[src/rtl/reaction_pkg.sv]
// Shared definitions for the reaction-time tester sequencer.
// Holds the state encodings, the CounterFlag codes driven to the
// millisecond counter, the timeout ceiling and the LFSR feedback helper.
package reaction_pkg;

    typedef enum logic [2:0] {
        ST_IDLE    = 3'b000,
        ST_WAIT    = 3'b001,
        ST_RUN     = 3'b010,
        ST_HOLD    = 3'b011,
        ST_DONE    = 3'b100,
        ST_FOUL    = 3'b101,
        ST_TIMEOUT = 3'b110,
        ST_UNUSED  = 3'b111
    } state_t;

    localparam logic [1:0] CF_CLEAR = 2'b00;
    localparam logic [1:0] CF_HOLD  = 2'b01;
    localparam logic [1:0] CF_RUN   = 2'b10;

    localparam logic [9:0] MAX_MS = 10'd999;

    // Fibonacci taps 16,14,13,11 expressed as bit positions 15,13,12,10.
    localparam logic [15:0] LFSR_TAPS = 16'hB400;

    // One shift of the 16-bit Fibonacci LFSR.
    function automatic logic [15:0] lfsr_next(input logic [15:0] s);
        return {s[14:0], ^(s & LFSR_TAPS)};
    endfunction

    // CounterFlag requested by each state.
    function automatic logic [1:0] cf_for_state(input state_t s);
        logic [1:0] cf;
        case (s)
            ST_RUN:     cf = CF_RUN;
            ST_HOLD:    cf = CF_HOLD;
            ST_DONE:    cf = CF_HOLD;
            ST_TIMEOUT: cf = CF_HOLD;
            default:    cf = CF_CLEAR;
        endcase
        return cf;
    endfunction

endpackage

[src/rtl/ms_tick_gen.sv]
// Millisecond tick generator: a prescaler counting 0..CLK_PER_MS-1.
// tick_o is high for exactly one clock while the prescaler sits on its
// last count, i.e. once per CLK_PER_MS clocks.
// Ports:
//   clk     system clock
//   rst_n   asynchronous active-low reset
//   clr_i   synchronous clear; prescaler restarts from 0 next cycle
//   tick_o  registered one-cycle tick
module ms_tick_gen #(
    parameter int unsigned CLK_PER_MS = 50000
) (
    input  logic clk,
    input  logic rst_n,
    input  logic clr_i,
    output logic tick_o
);

    localparam int unsigned     CNT_W = (CLK_PER_MS > 1) ? $clog2(CLK_PER_MS) : 1;
    localparam logic [CNT_W-1:0] LAST = CNT_W'(CLK_PER_MS - 1);

    logic [CNT_W-1:0] cnt_q;
    logic [CNT_W-1:0] cnt_d;
    logic             tick_q;
    logic             tick_d;

    // Next prescaler value: clear wins, otherwise wrap at LAST.
    always_comb begin
        cnt_d = cnt_q;
        if (clr_i) begin
            cnt_d = '0;
        end else if (cnt_q == LAST) begin
            cnt_d = '0;
        end else begin
            cnt_d = cnt_q + CNT_W'(1);
        end
    end

    // Tick is precomputed from the next count so it is high while cnt_q==LAST.
    assign tick_d = (cnt_d == LAST) && !clr_i;

    // Prescaler and tick registers.
    always_ff @(posedge clk or negedge rst_n) begin
        if (!rst_n) begin
            cnt_q  <= '0;
            tick_q <= 1'b0;
        end else begin
            cnt_q  <= cnt_d;
            tick_q <= tick_d;
        end
    end

    assign tick_o = tick_q;

endmodule

[src/rtl/reaction_timer_ctrl.sv]
// Game sequencer for the reaction-time tester.
// Generates a pseudo-random arming delay, drives the counter's CounterFlag,
// lights the GO lamp, detects fouls and timeouts, and latches the last
// result and the session best for the display logic.
// Ports:
//   clk_50M       system clock
//   rst_n         asynchronous active-low reset
//   start_p       one-cycle start button pulse
//   react_p       one-cycle reaction button pulse
//   count_value   millisecond counter value
//   counter_flag  CounterFlag to the counter (00 clear, 01 hold, 10 run)
//   go_led        reaction lamp
//   foul          early press indicator
//   timeout       ceiling reached indicator
//   result        last measured time in ms
//   result_valid  one-cycle pulse when result updates
//   best_time     lowest valid result since reset
//   best_valid    best_time is meaningful
//   state_o       current state code
module reaction_timer_ctrl
    import reaction_pkg::*;
#(
    parameter int unsigned CLK_PER_MS   = 50000,
    parameter int unsigned MIN_DELAY_MS = 1000,
    parameter int unsigned RAND_BITS    = 10,
    parameter logic [9:0]  MAX_MS       = reaction_pkg::MAX_MS,
    parameter logic [15:0] LFSR_SEED    = 16'hACE1
) (
    input  logic       clk_50M,
    input  logic       rst_n,
    input  logic       start_p,
    input  logic       react_p,
    input  logic [9:0] count_value,
    output logic [1:0] counter_flag,
    output logic       go_led,
    output logic       foul,
    output logic       timeout,
    output logic [9:0] result,
    output logic       result_valid,
    output logic [9:0] best_time,
    output logic       best_valid,
    output logic [2:0] state_o
);

    localparam int unsigned DELAY_W = 11;

    state_t             state_q;
    state_t             state_d;
    logic [15:0]        lfsr_q;
    logic [DELAY_W-1:0] delay_q;
    logic [DELAY_W-1:0] delay_d;
    logic [DELAY_W-1:0] new_delay_s;
    logic               hold_cnt_q;
    logic               hold_cnt_d;
    logic [9:0]         result_q;
    logic [9:0]         result_d;
    logic               valid_q;
    logic               valid_d;
    logic [9:0]         best_q;
    logic               best_valid_q;
    logic [1:0]         flag_q;
    logic               go_q;
    logic               foul_q;
    logic               timeout_q;
    logic               tick_s;
    logic               clr_s;

    // Restart the prescaler on every entry to WAIT so the delay is measured
    // from a clean millisecond boundary.
    assign clr_s = (state_d == ST_WAIT) && (state_q != ST_WAIT);

    ms_tick_gen #(
        .CLK_PER_MS(CLK_PER_MS)
    ) u_tick (
        .clk   (clk_50M),
        .rst_n (rst_n),
        .clr_i (clr_s),
        .tick_o(tick_s)
    );

    // Free-running LFSR; sampled only when a new delay is armed.
    always_ff @(posedge clk_50M or negedge rst_n) begin
        if (!rst_n) begin
            lfsr_q <= LFSR_SEED;
        end else begin
            lfsr_q <= lfsr_next(lfsr_q);
        end
    end

    assign new_delay_s = DELAY_W'(MIN_DELAY_MS) + DELAY_W'(lfsr_q[RAND_BITS-1:0]);

    // Next-state, delay countdown and result capture.
    always_comb begin
        state_d    = state_q;
        delay_d    = delay_q;
        hold_cnt_d = 1'b0;
        result_d   = result_q;
        valid_d    = 1'b0;
        case (state_q)
            ST_IDLE, ST_DONE, ST_FOUL, ST_TIMEOUT: begin
                if (start_p) begin
                    state_d = ST_WAIT;
                    delay_d = new_delay_s;
                end else begin
                    state_d = state_q;
                end
            end
            ST_WAIT: begin
                // An early press beats a delay expiring on the same cycle.
                if (react_p) begin
                    state_d = ST_FOUL;
                end else if (tick_s) begin
                    if (delay_q == 11'd1) begin
                        state_d = ST_RUN;
                        delay_d = 11'd0;
                    end else begin
                        delay_d = delay_q - 11'd1;
                    end
                end else begin
                    state_d = ST_WAIT;
                end
            end
            ST_RUN: begin
                // A press on the ceiling cycle still counts as a valid reaction.
                if (react_p) begin
                    state_d = ST_HOLD;
                end else if (count_value == MAX_MS) begin
                    state_d  = ST_TIMEOUT;
                    result_d = MAX_MS;
                    valid_d  = 1'b1;
                end else begin
                    state_d = ST_RUN;
                end
            end
            ST_HOLD: begin
                // Two cycles let the counter settle under the hold flag.
                if (hold_cnt_q) begin
                    state_d  = ST_DONE;
                    result_d = count_value;
                    valid_d  = 1'b1;
                end else begin
                    hold_cnt_d = 1'b1;
                end
            end
            default: begin
                state_d = ST_IDLE;
            end
        endcase
    end

    // Sequencer state, delay, hold counter and result registers.
    always_ff @(posedge clk_50M or negedge rst_n) begin
        if (!rst_n) begin
            state_q    <= ST_IDLE;
            delay_q    <= '0;
            hold_cnt_q <= 1'b0;
            result_q   <= 10'd0;
            valid_q    <= 1'b0;
        end else begin
            state_q    <= state_d;
            delay_q    <= delay_d;
            hold_cnt_q <= hold_cnt_d;
            result_q   <= result_d;
            valid_q    <= valid_d;
        end
    end

    // Session best: updated on the DONE entry cycle (valid_q marks entry);
    // timeouts never land in DONE so they never update it.
    always_ff @(posedge clk_50M or negedge rst_n) begin
        if (!rst_n) begin
            best_q       <= 10'd0;
            best_valid_q <= 1'b0;
        end else if ((state_q == ST_DONE) && valid_q) begin
            if (!best_valid_q || (result_q < best_q)) begin
                best_q <= result_q;
            end
            best_valid_q <= 1'b1;
        end
    end

    // State-decoded outputs, registered one cycle behind the state.
    always_ff @(posedge clk_50M or negedge rst_n) begin
        if (!rst_n) begin
            flag_q    <= CF_CLEAR;
            go_q      <= 1'b0;
            foul_q    <= 1'b0;
            timeout_q <= 1'b0;
        end else begin
            flag_q    <= cf_for_state(state_q);
            go_q      <= (state_q == ST_RUN);
            foul_q    <= (state_q == ST_FOUL);
            timeout_q <= (state_q == ST_TIMEOUT);
        end
    end

    assign counter_flag = flag_q;
    assign go_led       = go_q;
    assign foul         = foul_q;
    assign timeout      = timeout_q;
    assign result       = result_q;
    assign result_valid = valid_q;
    assign best_time    = best_q;
    assign best_valid   = best_valid_q;
    assign state_o      = state_q;

endmodule

[config.mk]
export PLATFORM = asap7
export DESIGN_NAME = reaction_timer_ctrl
export DESIGN_NICKNAME = d
export VERILOG_FILES = /design/src/rtl/reaction_pkg.sv /design/src/rtl/ms_tick_gen.sv /design/src/rtl/reaction_timer_ctrl.sv
export SDC_FILE = /design/constraint.sdc
export NUM_CORES = 1
export LEC_CHECK = 0
export BUFFER_PORTS_ARGS = -buffer_cell BUFx2_ASAP7_75t_R
export CORE_MARGIN = 1.2
export CORE_UTILIZATION = 45
export CORNER = BC
export DETAILED_ROUTE_END_ITERATION = 7
export PLACE_DENSITY = 0.67
export SYNTH_ARGS = -nofsm -noshare
export SYNTH_HDL_FRONTEND = slang
export SYNTH_HIERARCHICAL = 1
export SYNTH_MINIMUM_KEEP_SIZE = 0
export SYNTH_SLANG_ARGS = --single-unit
[constraint.sdc]
# times in ps, capacitances in fF
create_clock -name clk_50M -period 300 [get_ports clk_50M]
set_input_delay 15 -clock clk_50M [delete_from_list [all_inputs] [get_ports clk_50M]]
set_output_delay 15 -clock clk_50M [all_outputs]
set_load 5 [all_outputs]
[asap7_excerpts/config.mk]
# Excerpt of asap7/config.mk
# A value set with ?= is a default, which the design's own settings replace.
export DONT_USE_CELLS          = *x1p*_ASAP7* *xp*_ASAP7*
export DONT_USE_CELLS          += SDF* ICG*
export IO_PLACER_H             ?= M4
export IO_PLACER_V             ?= M5
export PLACE_DENSITY ?= 0.60
export MIN_ROUTING_LAYER       ?= M2
export MIN_CLK_ROUTING_LAYER   ?= M4
export MAX_ROUTING_LAYER       ?= M7
[asap7_excerpts/tech.lef]
# Excerpt of asap7/lef/asap7_tech_1x_201209.lef
LAYER M1
  TYPE ROUTING ;
  DIRECTION VERTICAL ;
  PITCH 0.036 ;
  WIDTH 0.018 ;
END M1
LAYER M2
  TYPE ROUTING ;
  DIRECTION HORIZONTAL ;
  WIDTH 0.018 ;
  PITCH 0.045 0.036 ;
END M2
LAYER M3
  TYPE ROUTING ;
  DIRECTION VERTICAL ;
  PITCH 0.036 ;
  WIDTH 0.018 ;
END M3
LAYER M4
  TYPE ROUTING ;
  DIRECTION HORIZONTAL ;
  PITCH 0.048 ;
  WIDTH 0.024 ;
END M4
LAYER M5
  TYPE ROUTING ;
  DIRECTION VERTICAL ;
  PITCH 0.048 ;
  WIDTH 0.024 ;
END M5
LAYER M6
  TYPE ROUTING ;
  DIRECTION HORIZONTAL ;
  PITCH 0.064 ;
  WIDTH 0.032 ;
END M6
LAYER M7
  TYPE ROUTING ;
  DIRECTION VERTICAL ;
  PITCH 0.064 ;
  WIDTH 0.032 ;
  TYPE ROUTING ;
  DIRECTION VERTICAL ;
END M7
# Excerpt of asap7/lef/asap7sc7p5t_28_R_1x_220121a.lef
SITE asap7sc7p5t
  CLASS CORE ;
  SIZE 0.054 BY 0.270 ;
END asap7sc7p5t
[asap7_excerpts/setRC.tcl]
# Excerpt of asap7/setRC.tcl
# Resistance in kohm and capacitance in fF, per um of wire. Final timing uses extracted values instead.
set_layer_rc -layer M2 -resistance 4.62311E-02 -capacitance 1.84542E-01
set_layer_rc -layer M3 -resistance 3.63251E-02 -capacitance 1.53955E-01
set_layer_rc -layer M4 -resistance 2.03083E-02 -capacitance 1.89434E-01
set_layer_rc -layer M5 -resistance 1.93005E-02 -capacitance 1.71593E-01
set_layer_rc -layer M6 -resistance 1.18619E-02 -capacitance 1.76146E-01
set_layer_rc -layer M7 -resistance 1.25311E-02 -capacitance 1.47030E-01
set_wire_rc -signal -resistance 3.23151E-02 -capacitance 1.73323E-01
set_wire_rc -clock -resistance 5.13971E-02 -capacitance 1.44549E-01
[asap7_excerpts/cells.lib]
/* Excerpt of the cell library that the flow read, with its values unchanged. Cells: for some kinds
   of gate, the type with the most instances after synthesis. Some cells of the worst setup path
   after synthesis are included. Delay tables are given for some arcs of that path. The other tables
   are samples, cut to their first index points. Units and nominal conditions, the same in each
   file, are given once. Other cells, attributes and tables are omitted. */
/* asap7/lib/NLDM/asap7sc7p5t_INVBUF_RVT_FF_nldm_220122.lib.gz */
library (asap7sc7p5t_INVBUF_RVT_FF_nldm_211120) {
  delay_model : table_lookup;
  capacitive_load_unit (1,ff);
  leakage_power_unit : "1pW";
  time_unit : "1ps";
  voltage_unit : "1V";
  input_threshold_pct_fall : 50;
  input_threshold_pct_rise : 50;
  nom_temperature : 0;
  nom_voltage : 0.77;
  output_threshold_pct_fall : 50;
  output_threshold_pct_rise : 50;
  slew_lower_threshold_pct_fall : 10;
  slew_lower_threshold_pct_rise : 10;
  slew_upper_threshold_pct_fall : 90;
  slew_upper_threshold_pct_rise : 90;
  operating_conditions (PVT_0P77V_0C) {
    process : 1;
    temperature : 0;
    voltage : 0.77;
  }
  lu_table_template (delay_template_7x7_x1) {
    variable_1 : input_net_transition;
    variable_2 : total_output_net_capacitance;
  }
  cell (BUFx3_ASAP7_75t_R) {
    area : 0.08748;
    pin (Y) {
      direction : output;
      function : "A";
      timing () {
        related_pin : "A";
        timing_sense : positive_unate;
        timing_type : combinational;
        cell_rise (delay_template_7x7_x1) {
          index_1 ("5, 10, 20, 40, 80, 160, 320");
          index_2 ("1.44, 2.88, 5.76, 11.52, 23.04, 46.08, 92.16");
          values ( \
            "11.5991, 13.2707, 16.1685, 21.4832, 31.7658, 52.1587, 92.8633", \
            "13.1278, 14.7776, 17.6644, 22.9715, 33.2555, 53.6453, 94.3518", \
            "15.8255, 17.495, 20.3944, 25.6585, 35.9459, 56.3511, 97.0527", \
            "19.397, 21.1285, 24.0605, 29.4169, 39.6587, 60.0748, 100.767", \
            "24.01, 25.8579, 28.8689, 34.2457, 44.549, 64.9698, 105.804", \
            "29.7434, 31.8028, 35.0564, 40.4207, 50.6544, 71.1613, 111.883", \
            "36.184, 38.5544, 42.1955, 48.0169, 58.3653, 78.6883, 119.356" \
          );
        }
      }
    }
    pin (A) {
      direction : input;
      capacitance : 0.693513;
    }
  }
  cell (INVx1_ASAP7_75t_R) {
    area : 0.04374;
    leakage_power () {
      value : 32.6162;
    }
    pin (Y) {
      direction : output;
      function : "!A";
    }
    pin (A) {
      direction : input;
      capacitance : 0.683716;
    }
  }
}
/* asap7/lib/NLDM/asap7sc7p5t_SIMPLE_RVT_FF_nldm_211120.lib.gz */
library (asap7sc7p5t_SIMPLE_RVT_FF_nldm_250407) {
  lu_table_template (delay_template_7x7) {
    variable_1 : input_net_transition;
    variable_2 : total_output_net_capacitance;
  }
  cell (AND2x2_ASAP7_75t_R) {
    area : 0.08748;
    cell_leakage_power : 91.3895;
    leakage_power () {
      value : 91.3895;
    }
    pin (Y) {
      direction : output;
      function : "(A * B)";
      timing () {
        related_pin : "B";
        timing_sense : positive_unate;
        timing_type : combinational;
        cell_fall (delay_template_7x7) {
          index_1 ("5, 10, 20, 40, 80, 160, 320");
          index_2 ("1.44, 2.88, 5.76, 11.52, 23.04, 46.08, 92.16");
          values ( \
            "13.9294, 16.1726, 19.993, 26.9498, 40.448, 67.2566, 120.767", \
            "15.5715, 17.8149, 21.6388, 28.6146, 42.1023, 68.8939, 122.448", \
            "18.7696, 20.9977, 24.8384, 31.8057, 45.2973, 72.1149, 125.675", \
            "23.5796, 25.9486, 29.8863, 36.932, 50.426, 77.243, 130.764", \
            "30.38, 32.9329, 37.0757, 44.2087, 57.7727, 84.57, 138.107", \
            "40.1348, 43.0062, 47.404, 54.7516, 68.3536, 95.1079, 148.678", \
            "54.5025, 57.6843, 62.6229, 70.5026, 84.3015, 110.899, 164.382" \
          );
        }
      }
    }
    pin (A) {
      direction : input;
      capacitance : 0.565527;
    }
    pin (B) {
      direction : input;
      capacitance : 0.577011;
    }
  }
}
/* asap7/lib/NLDM/asap7sc7p5t_SEQ_RVT_FF_nldm_220123.lib */
library (asap7sc7p5t_SEQ_RVT_FF_nldm_220123) {
  lu_table_template (delay_template_7x7) {
    variable_1 : input_net_transition;
    variable_2 : total_output_net_capacitance;
  }
  power_lut_template (passive_power_template_7x1) {
    variable_1 : input_transition_time;
  }
  cell (DFFASRHQNx1_ASAP7_75t_R) {
    area : 0.37908;
    leakage_power () {
      value : 190.671;
    }
    pin (QN) {
      direction : output;
      function : "IQN";
      timing () {
        related_pin : "CLK";
        timing_sense : non_unate;
        timing_type : rising_edge;
        cell_rise (delay_template_7x7) {
          index_1 ("5, 10, 20, 40, 80, 160, 320");
          index_2 ("0.72, 1.44, 2.88, 5.76, 11.52, 23.04, 46.08");
          values ( \
            "36.9439, 40.4758, 46.3054, 55.9834, 72.4464, 103.23, 163.707", \
            "38.459, 42.001, 47.8334, 57.5094, 74.0094, 104.727, 165.441", \
            "41.1668, 44.7092, 50.5411, 60.2201, 76.7139, 107.432, 168.159", \
            "45.1073, 48.6359, 54.4694, 64.1477, 80.6348, 111.372, 172.001", \
            "50.24, 53.786, 59.6159, 69.2883, 85.7843, 116.456, 177.253", \
            "56.9003, 60.432, 66.263, 75.9417, 92.3965, 123.158, 183.723", \
            "64.9872, 68.507, 74.3301, 83.9773, 100.474, 131.281, 191.669" \
          );
        }
      }
    }
    pin (CLK) {
      direction : input;
      capacitance : 0.503152;
      internal_power () {
        when : "(!D * !RESETN * !SETN * !QN)";
        rise_power (passive_power_template_7x1) {
          index_1 ("5, 10");
          values ( \
            "0.3345, 0.32966" \
          );
        }
      }
    }
    pin (D) {
      direction : input;
      capacitance : 0.623429;
    }
    pin (RESETN) {
      direction : input;
      capacitance : 0.802909;
    }
    pin (SETN) {
      direction : input;
      capacitance : 1.16446;
    }
    ff (IQN,IQNN) {
      clear : "!SETN";
      clocked_on : "CLK";
      next_state : "!D";
      preset : "!RESETN";
    }
  }
}
[Cells and area after synthesis, for the excerpt's cell types]
Instances and area
  DFFASRHQNx1: count 74, area of all instances 28.052 sq um
  INVx1: count 70, area of all instances 3.062 sq um
  AND2x2: count 20, area of all instances 1.750 sq um
  BUFx3: count 11, area of all instances 0.962 sq um
  other types (36): count 218, area of all instances 25.690 sq um
  total: count 393, area of all instances 59.516 sq um

[Cell delays on the worst setup path before layout]
OpenSTA, ideal clock, no wires.
Launch
  path type: flip-flop to flip-flop
  clock arrival at the launching flip-flop: 0.0 ps
Arcs
  DFFASRHQNx1: arc CLK to QN, edge in and out rise to rise, slew at the input 0.0 ps, load 0.69 fF, arc delay 35.3 ps
  BUFx3: arc A to Y, edge in and out rise to rise, slew at the input 13.3 ps, load 7.34 fF, arc delay 20.0 ps
  INVx4: arc A to Y, edge in and out rise to fall, slew at the input 17.8 ps, load 9.21 fF, arc delay 12.0 ps
  MAJx2: arc C to Y, edge in and out fall to fall, slew at the input 15.4 ps, load 1.06 fF, arc delay 21.5 ps
  AND2x2: arc B to Y, edge in and out fall to fall, slew at the input 7.9 ps, load 5.53 fF, arc delay 20.6 ps
  INVx1: arc A to Y, edge in and out fall to rise, slew at the input 17.0 ps, load 4.61 fF, arc delay 19.6 ps
  AND5x1: arc B to Y, edge in and out rise to rise, slew at the input 30.3 ps, load 0.63 fF, arc delay 31.1 ps
  AND4x1: arc D to Y, edge in and out rise to rise, slew at the input 12.1 ps, load 0.63 fF, arc delay 22.0 ps
  AND4x1: arc D to Y, edge in and out rise to rise, slew at the input 10.2 ps, load 1.04 fF, arc delay 23.4 ps
  AND5x2: arc D to Y, edge in and out rise to rise, slew at the input 12.4 ps, load 0.62 fF, arc delay 29.0 ps
End of the path
  arrival: 234.5 ps
  required time: 285.1 ps
  setup slack: 50.5 ps

==> impl_metrics.csv <==
group,metric,value,unit
status,status,"completed",
clock_network,clock_sinks,74,
setup_path,endpoint,"u_tick/tick_o$_DFF_PN0_",
floorplan,die-area,193.2,um^2
route,drc,0,
global_routing,grt_pass1_wl,1764,um
pwr,pwr-share-seq,39.8,%
route,drt-total-wl,1088,um
clock_network,cts_inserted_buffers,9,
sta,setup_viol,0,
floorplan,start_util,45.85,%
pwr,clockPowerShare,25.2,%
sta,fmax,3.725,GHz
route,drt_pass1_iterations,4,
sta,finalHoldViolCount,0,
route,dr_wl_m3,546,um
clock_network,cts_tree,"done",
global_routing,grt.overflow.total,0,
cells_and_area,diodes,0,
setup_path,cp.required,333,ps
pwr,vdd_drop_max,0.006244,V
placement,globalplace.congestion,0.5068,
synthesis,avgSynthCellArea,0.1514,um^2
setup_path,reg2reg_slack,32,ps
global_routing,grt_max_degree,40,
sta,skew,2.873,ps
sta,slew_headroom,54.00,%
pwr,power.leakage,33.34,nW
floorplan,fp.coreArea,129.8,um^2
cells_and_area,nFillCells,704,
setup_path,r2r-start,"state_o[1]$_DFF_PN0_",
setup_path,crit_path_start,"state_o[1]$_DFF_PN0_",
setup_path,ff2ff_path_depth,7,
setup_path,crit_type,"flip-flop to flip-flop",
setup_path,worst_setup_path_end_kind,"flip-flop",
synthesis,ys_seq_area_share,47.13,%
sta,finalCriticalPeriod,268.4,ps
sta,worstMarginPinSlew,147.2,ps
cells_and_area,layout_common_cells,"DFFASRHQNx1, TIEHIx1, INVx1, BUFx2, AND2x2",
sta,slew_violations,0,
sta,tns,0,ps
global_routing,grt_pass1_vias,3801,
route,viasPerCell,6.686,
setup_path,arrival,302,ps
route,drt_iter0_markers,88,
clock_network,htreeDepth,3,
route,wl_m2,428,um
clock_network,clk_latency,47,ps
cells_and_area,synthToLayoutAreaGrowth,17.59,%
synthesis,synthCells,393,
synthesis,yosys.cell_types.count,40,
setup_path,crit_path_top_delay_cell,"DFFASRHQNx1",
floorplan,die_x,13.90,um
sta,rsz0062_at_grt,"false",
synthesis,yosysWarnings,33,
min_path,hold_class,"primary input to flip-flop",
route,post_drt_wl_per_cell,1.763,um
clock_network,cts_max_path_buffers,2,
pwr,p_int,0.5668,mW
pwr,p_sw,0.3533,mW
synthesis,synth_area,59.52,um^2
job,drv_cap,0,
floorplan,rows,42,
clock_network,post_cts_resized,0,
pwr,power,0.9201,mW
setup_path,crit_top_cell,"AND4x1",
setup_path,cp_cell_sequence,"MAJx2, AND2x2, INVx1, AND5x1, AND4x1, AND4x1, AND5x2",
setup_path,slowest_delay,63,ps
placement,portBuffers,43,
synthesis,ys_seq_elements,74,
cells_and_area,finalNetCount,542,
clock_network,cts_root_buffer,"BUFx4",
setup_path,worst-path-max-fanout,8,
pwr,power_density,13150,nW/um^2
setup_path,critPathLaunchType,"flip-flop",
placement,dp.final_hpwl,803.2,um
setup_path,timing.rr.end,"u_tick/tick_o$_DFF_PN0_",
floorplan,io_pins,44,
pwr,combinationalPowerShare,34.9,%
route,postRouteAntennaNets,0,
floorplan,die_height,13.90,um
global_routing,grt_use_total,6.952,%
cells_and_area,drive_gt1_share,31.71,%
clock_network,clk_pin_slew,17,ps
route,wl_m4,76,um
sta,fin_crit_sh,89.48,%
route,via_count,4125,
pwr,switching_share,38.40,%
## per-layer routing
metal  global-route usage, %  up-vias  share of wire, %
M7                         0        -                 0
M1                         -     1548                 -
M6                         0        0                 0
M3                     14.11      212                50
M4                     1.594       32               7.0
M2                     15.59     2333                39
M5                     2.756        0               3.3
## how the worst min path moves through the flow
| stage | startpoint | cells past startpoint | to |
|---|---|---|---|
| after global placement | count_value[4] | 2 | result[4]$_DFFE_PN0P_ |
| after detailed placement | count_value[3] | 2 | result[3]$_DFFE_PN0P_ |
| after floorplan | rst_n | 0 | lfsr_q[0]$_DFF_PN1_ |
| after CTS | count_value[2] | 5 | result[2]$_DFFE_PN0P_ |
| after global routing | count_value[0] | 5 | result[0]$_DFFE_PN0P_ |
| final | count_value[2] | 5 | result[2]$_DFFE_PN0P_ |
## worst max-delay path, delay by kind of cell (launching register included)
kind | cells | cell delay, ps
simple gates | 5 | 132
flops | 1 | 63
fa+ha+maj | 1 | 32
buf+inv | 1 | 24
## cells by family (layout without fill, tap and decap cells)
group,Yosys count,in the layout,synth area share (%)
flip-flops,74,74,47.13
other,2,74,0.1470
AND/OR/NAND/NOR,103,103,16.83
adder cells (fa/ha/maj),2,2,0.4410
buffers and inverters,101,169,9.873
AO/OA/AOI/OAI,99,99,22.34
XOR/XNOR,12,12,3.234
## layout make-up
| class | count | area (um^2) | share of cell area (%) |
|---|---|---|---|
| Sequential cell | 74 | 28.05 | 40.08 |
| Multi-Input combinational cell | 216 | 25.50 | 36.44 |
| Clock inverter | 2 | 0.1458 | 0.2083 |
| Clock buffer | 14 | 1.385 | 1.979 |
| Timing Repair Buffer | 74 | 5.511 | 7.875 |
| Inverter | 79 | 3.703 | 5.292 |
| Tap cell | 84 | 2.449 | 3.500 |
| Tie cell | 74 | 3.237 | 4.625 |
## cell usage after synthesis (all sizes together)
master	number	area (um^2)
INV	79	3.703
DFFASRHQN	74	28.05
BUF	22	2.172
AND2	20	1.750
AND3	19	1.691
AOI22	19	2.770
AO21	18	1.575
OR3	12	1.050
OA21	11	1.123
AND4	10	1.021
AO22	10	1.312
NOR2	10	0.8748
OA221	10	2.333
AOI21	9	1.050
NAND2	9	0.7873
OAI21	9	1.050
OR4	7	0.7290
XNOR2	7	1.123
AND5	6	0.8748
OR5	5	0.5832
XOR2	5	0.8019
NOR3	3	0.4811
OA211	3	0.3499
OA31	3	0.6561
AO221	2	0.2916
MAJ	2	0.2624
OA222	2	0.3499
OR2	2	0.1750
TIEHI	2	0.08748
AO222	1	0.1750
AO32	1	0.1166
OAI22	1	0.1458
## power groups by stage
stage / logic [mW] / registers, mW / clock network (mW)
detailed placement: 0.312 / 0.372 / 0
global placement: 0.309 / 0.373 / 0
finish: 0.321 / 0.366 / 0.232
global route: 0.337 / 0.369 / 0.247
CTS: 0.322 / 0.366 / 0.236
floorplan: 0.304 / 0.355 / 0
## through the flow
step | utilization (%) | std cells | cell area (um^2) | hold WS (ps) | setup WS (ps)
CTS | 53.91 | 617 | 69.98 | 2.330 | 33.64
global route | 53.91 | 617 | 69.98 | 2.376 | 26.10
detailed placement | 51.44 | 578 | 66.78 | 30.99 | 37.89
finish | 53.91 | 617 | 69.98 | 3.895 | 31.56
global placement | 51.44 | 578 | 66.78 | 30.60 | 41.91
floorplan | - | 465 | 62.66 | -10.79 | 50.51
## timing repair
action / in CTS / in global routing
setup buffers: 0 / 0
hold buffers: 23 / 0
endpoints found under the hold margin: 40 / 0
## sequential cells by signal, summed over array words and instances (netlist names), 2 cells and up
name          cells
delay_q          11
lfsr_q           16
state_o           3
counter_flag      2
u_tick/cnt_q     16
result           10
best_time        10
Power figures use the tool's default switching activity.
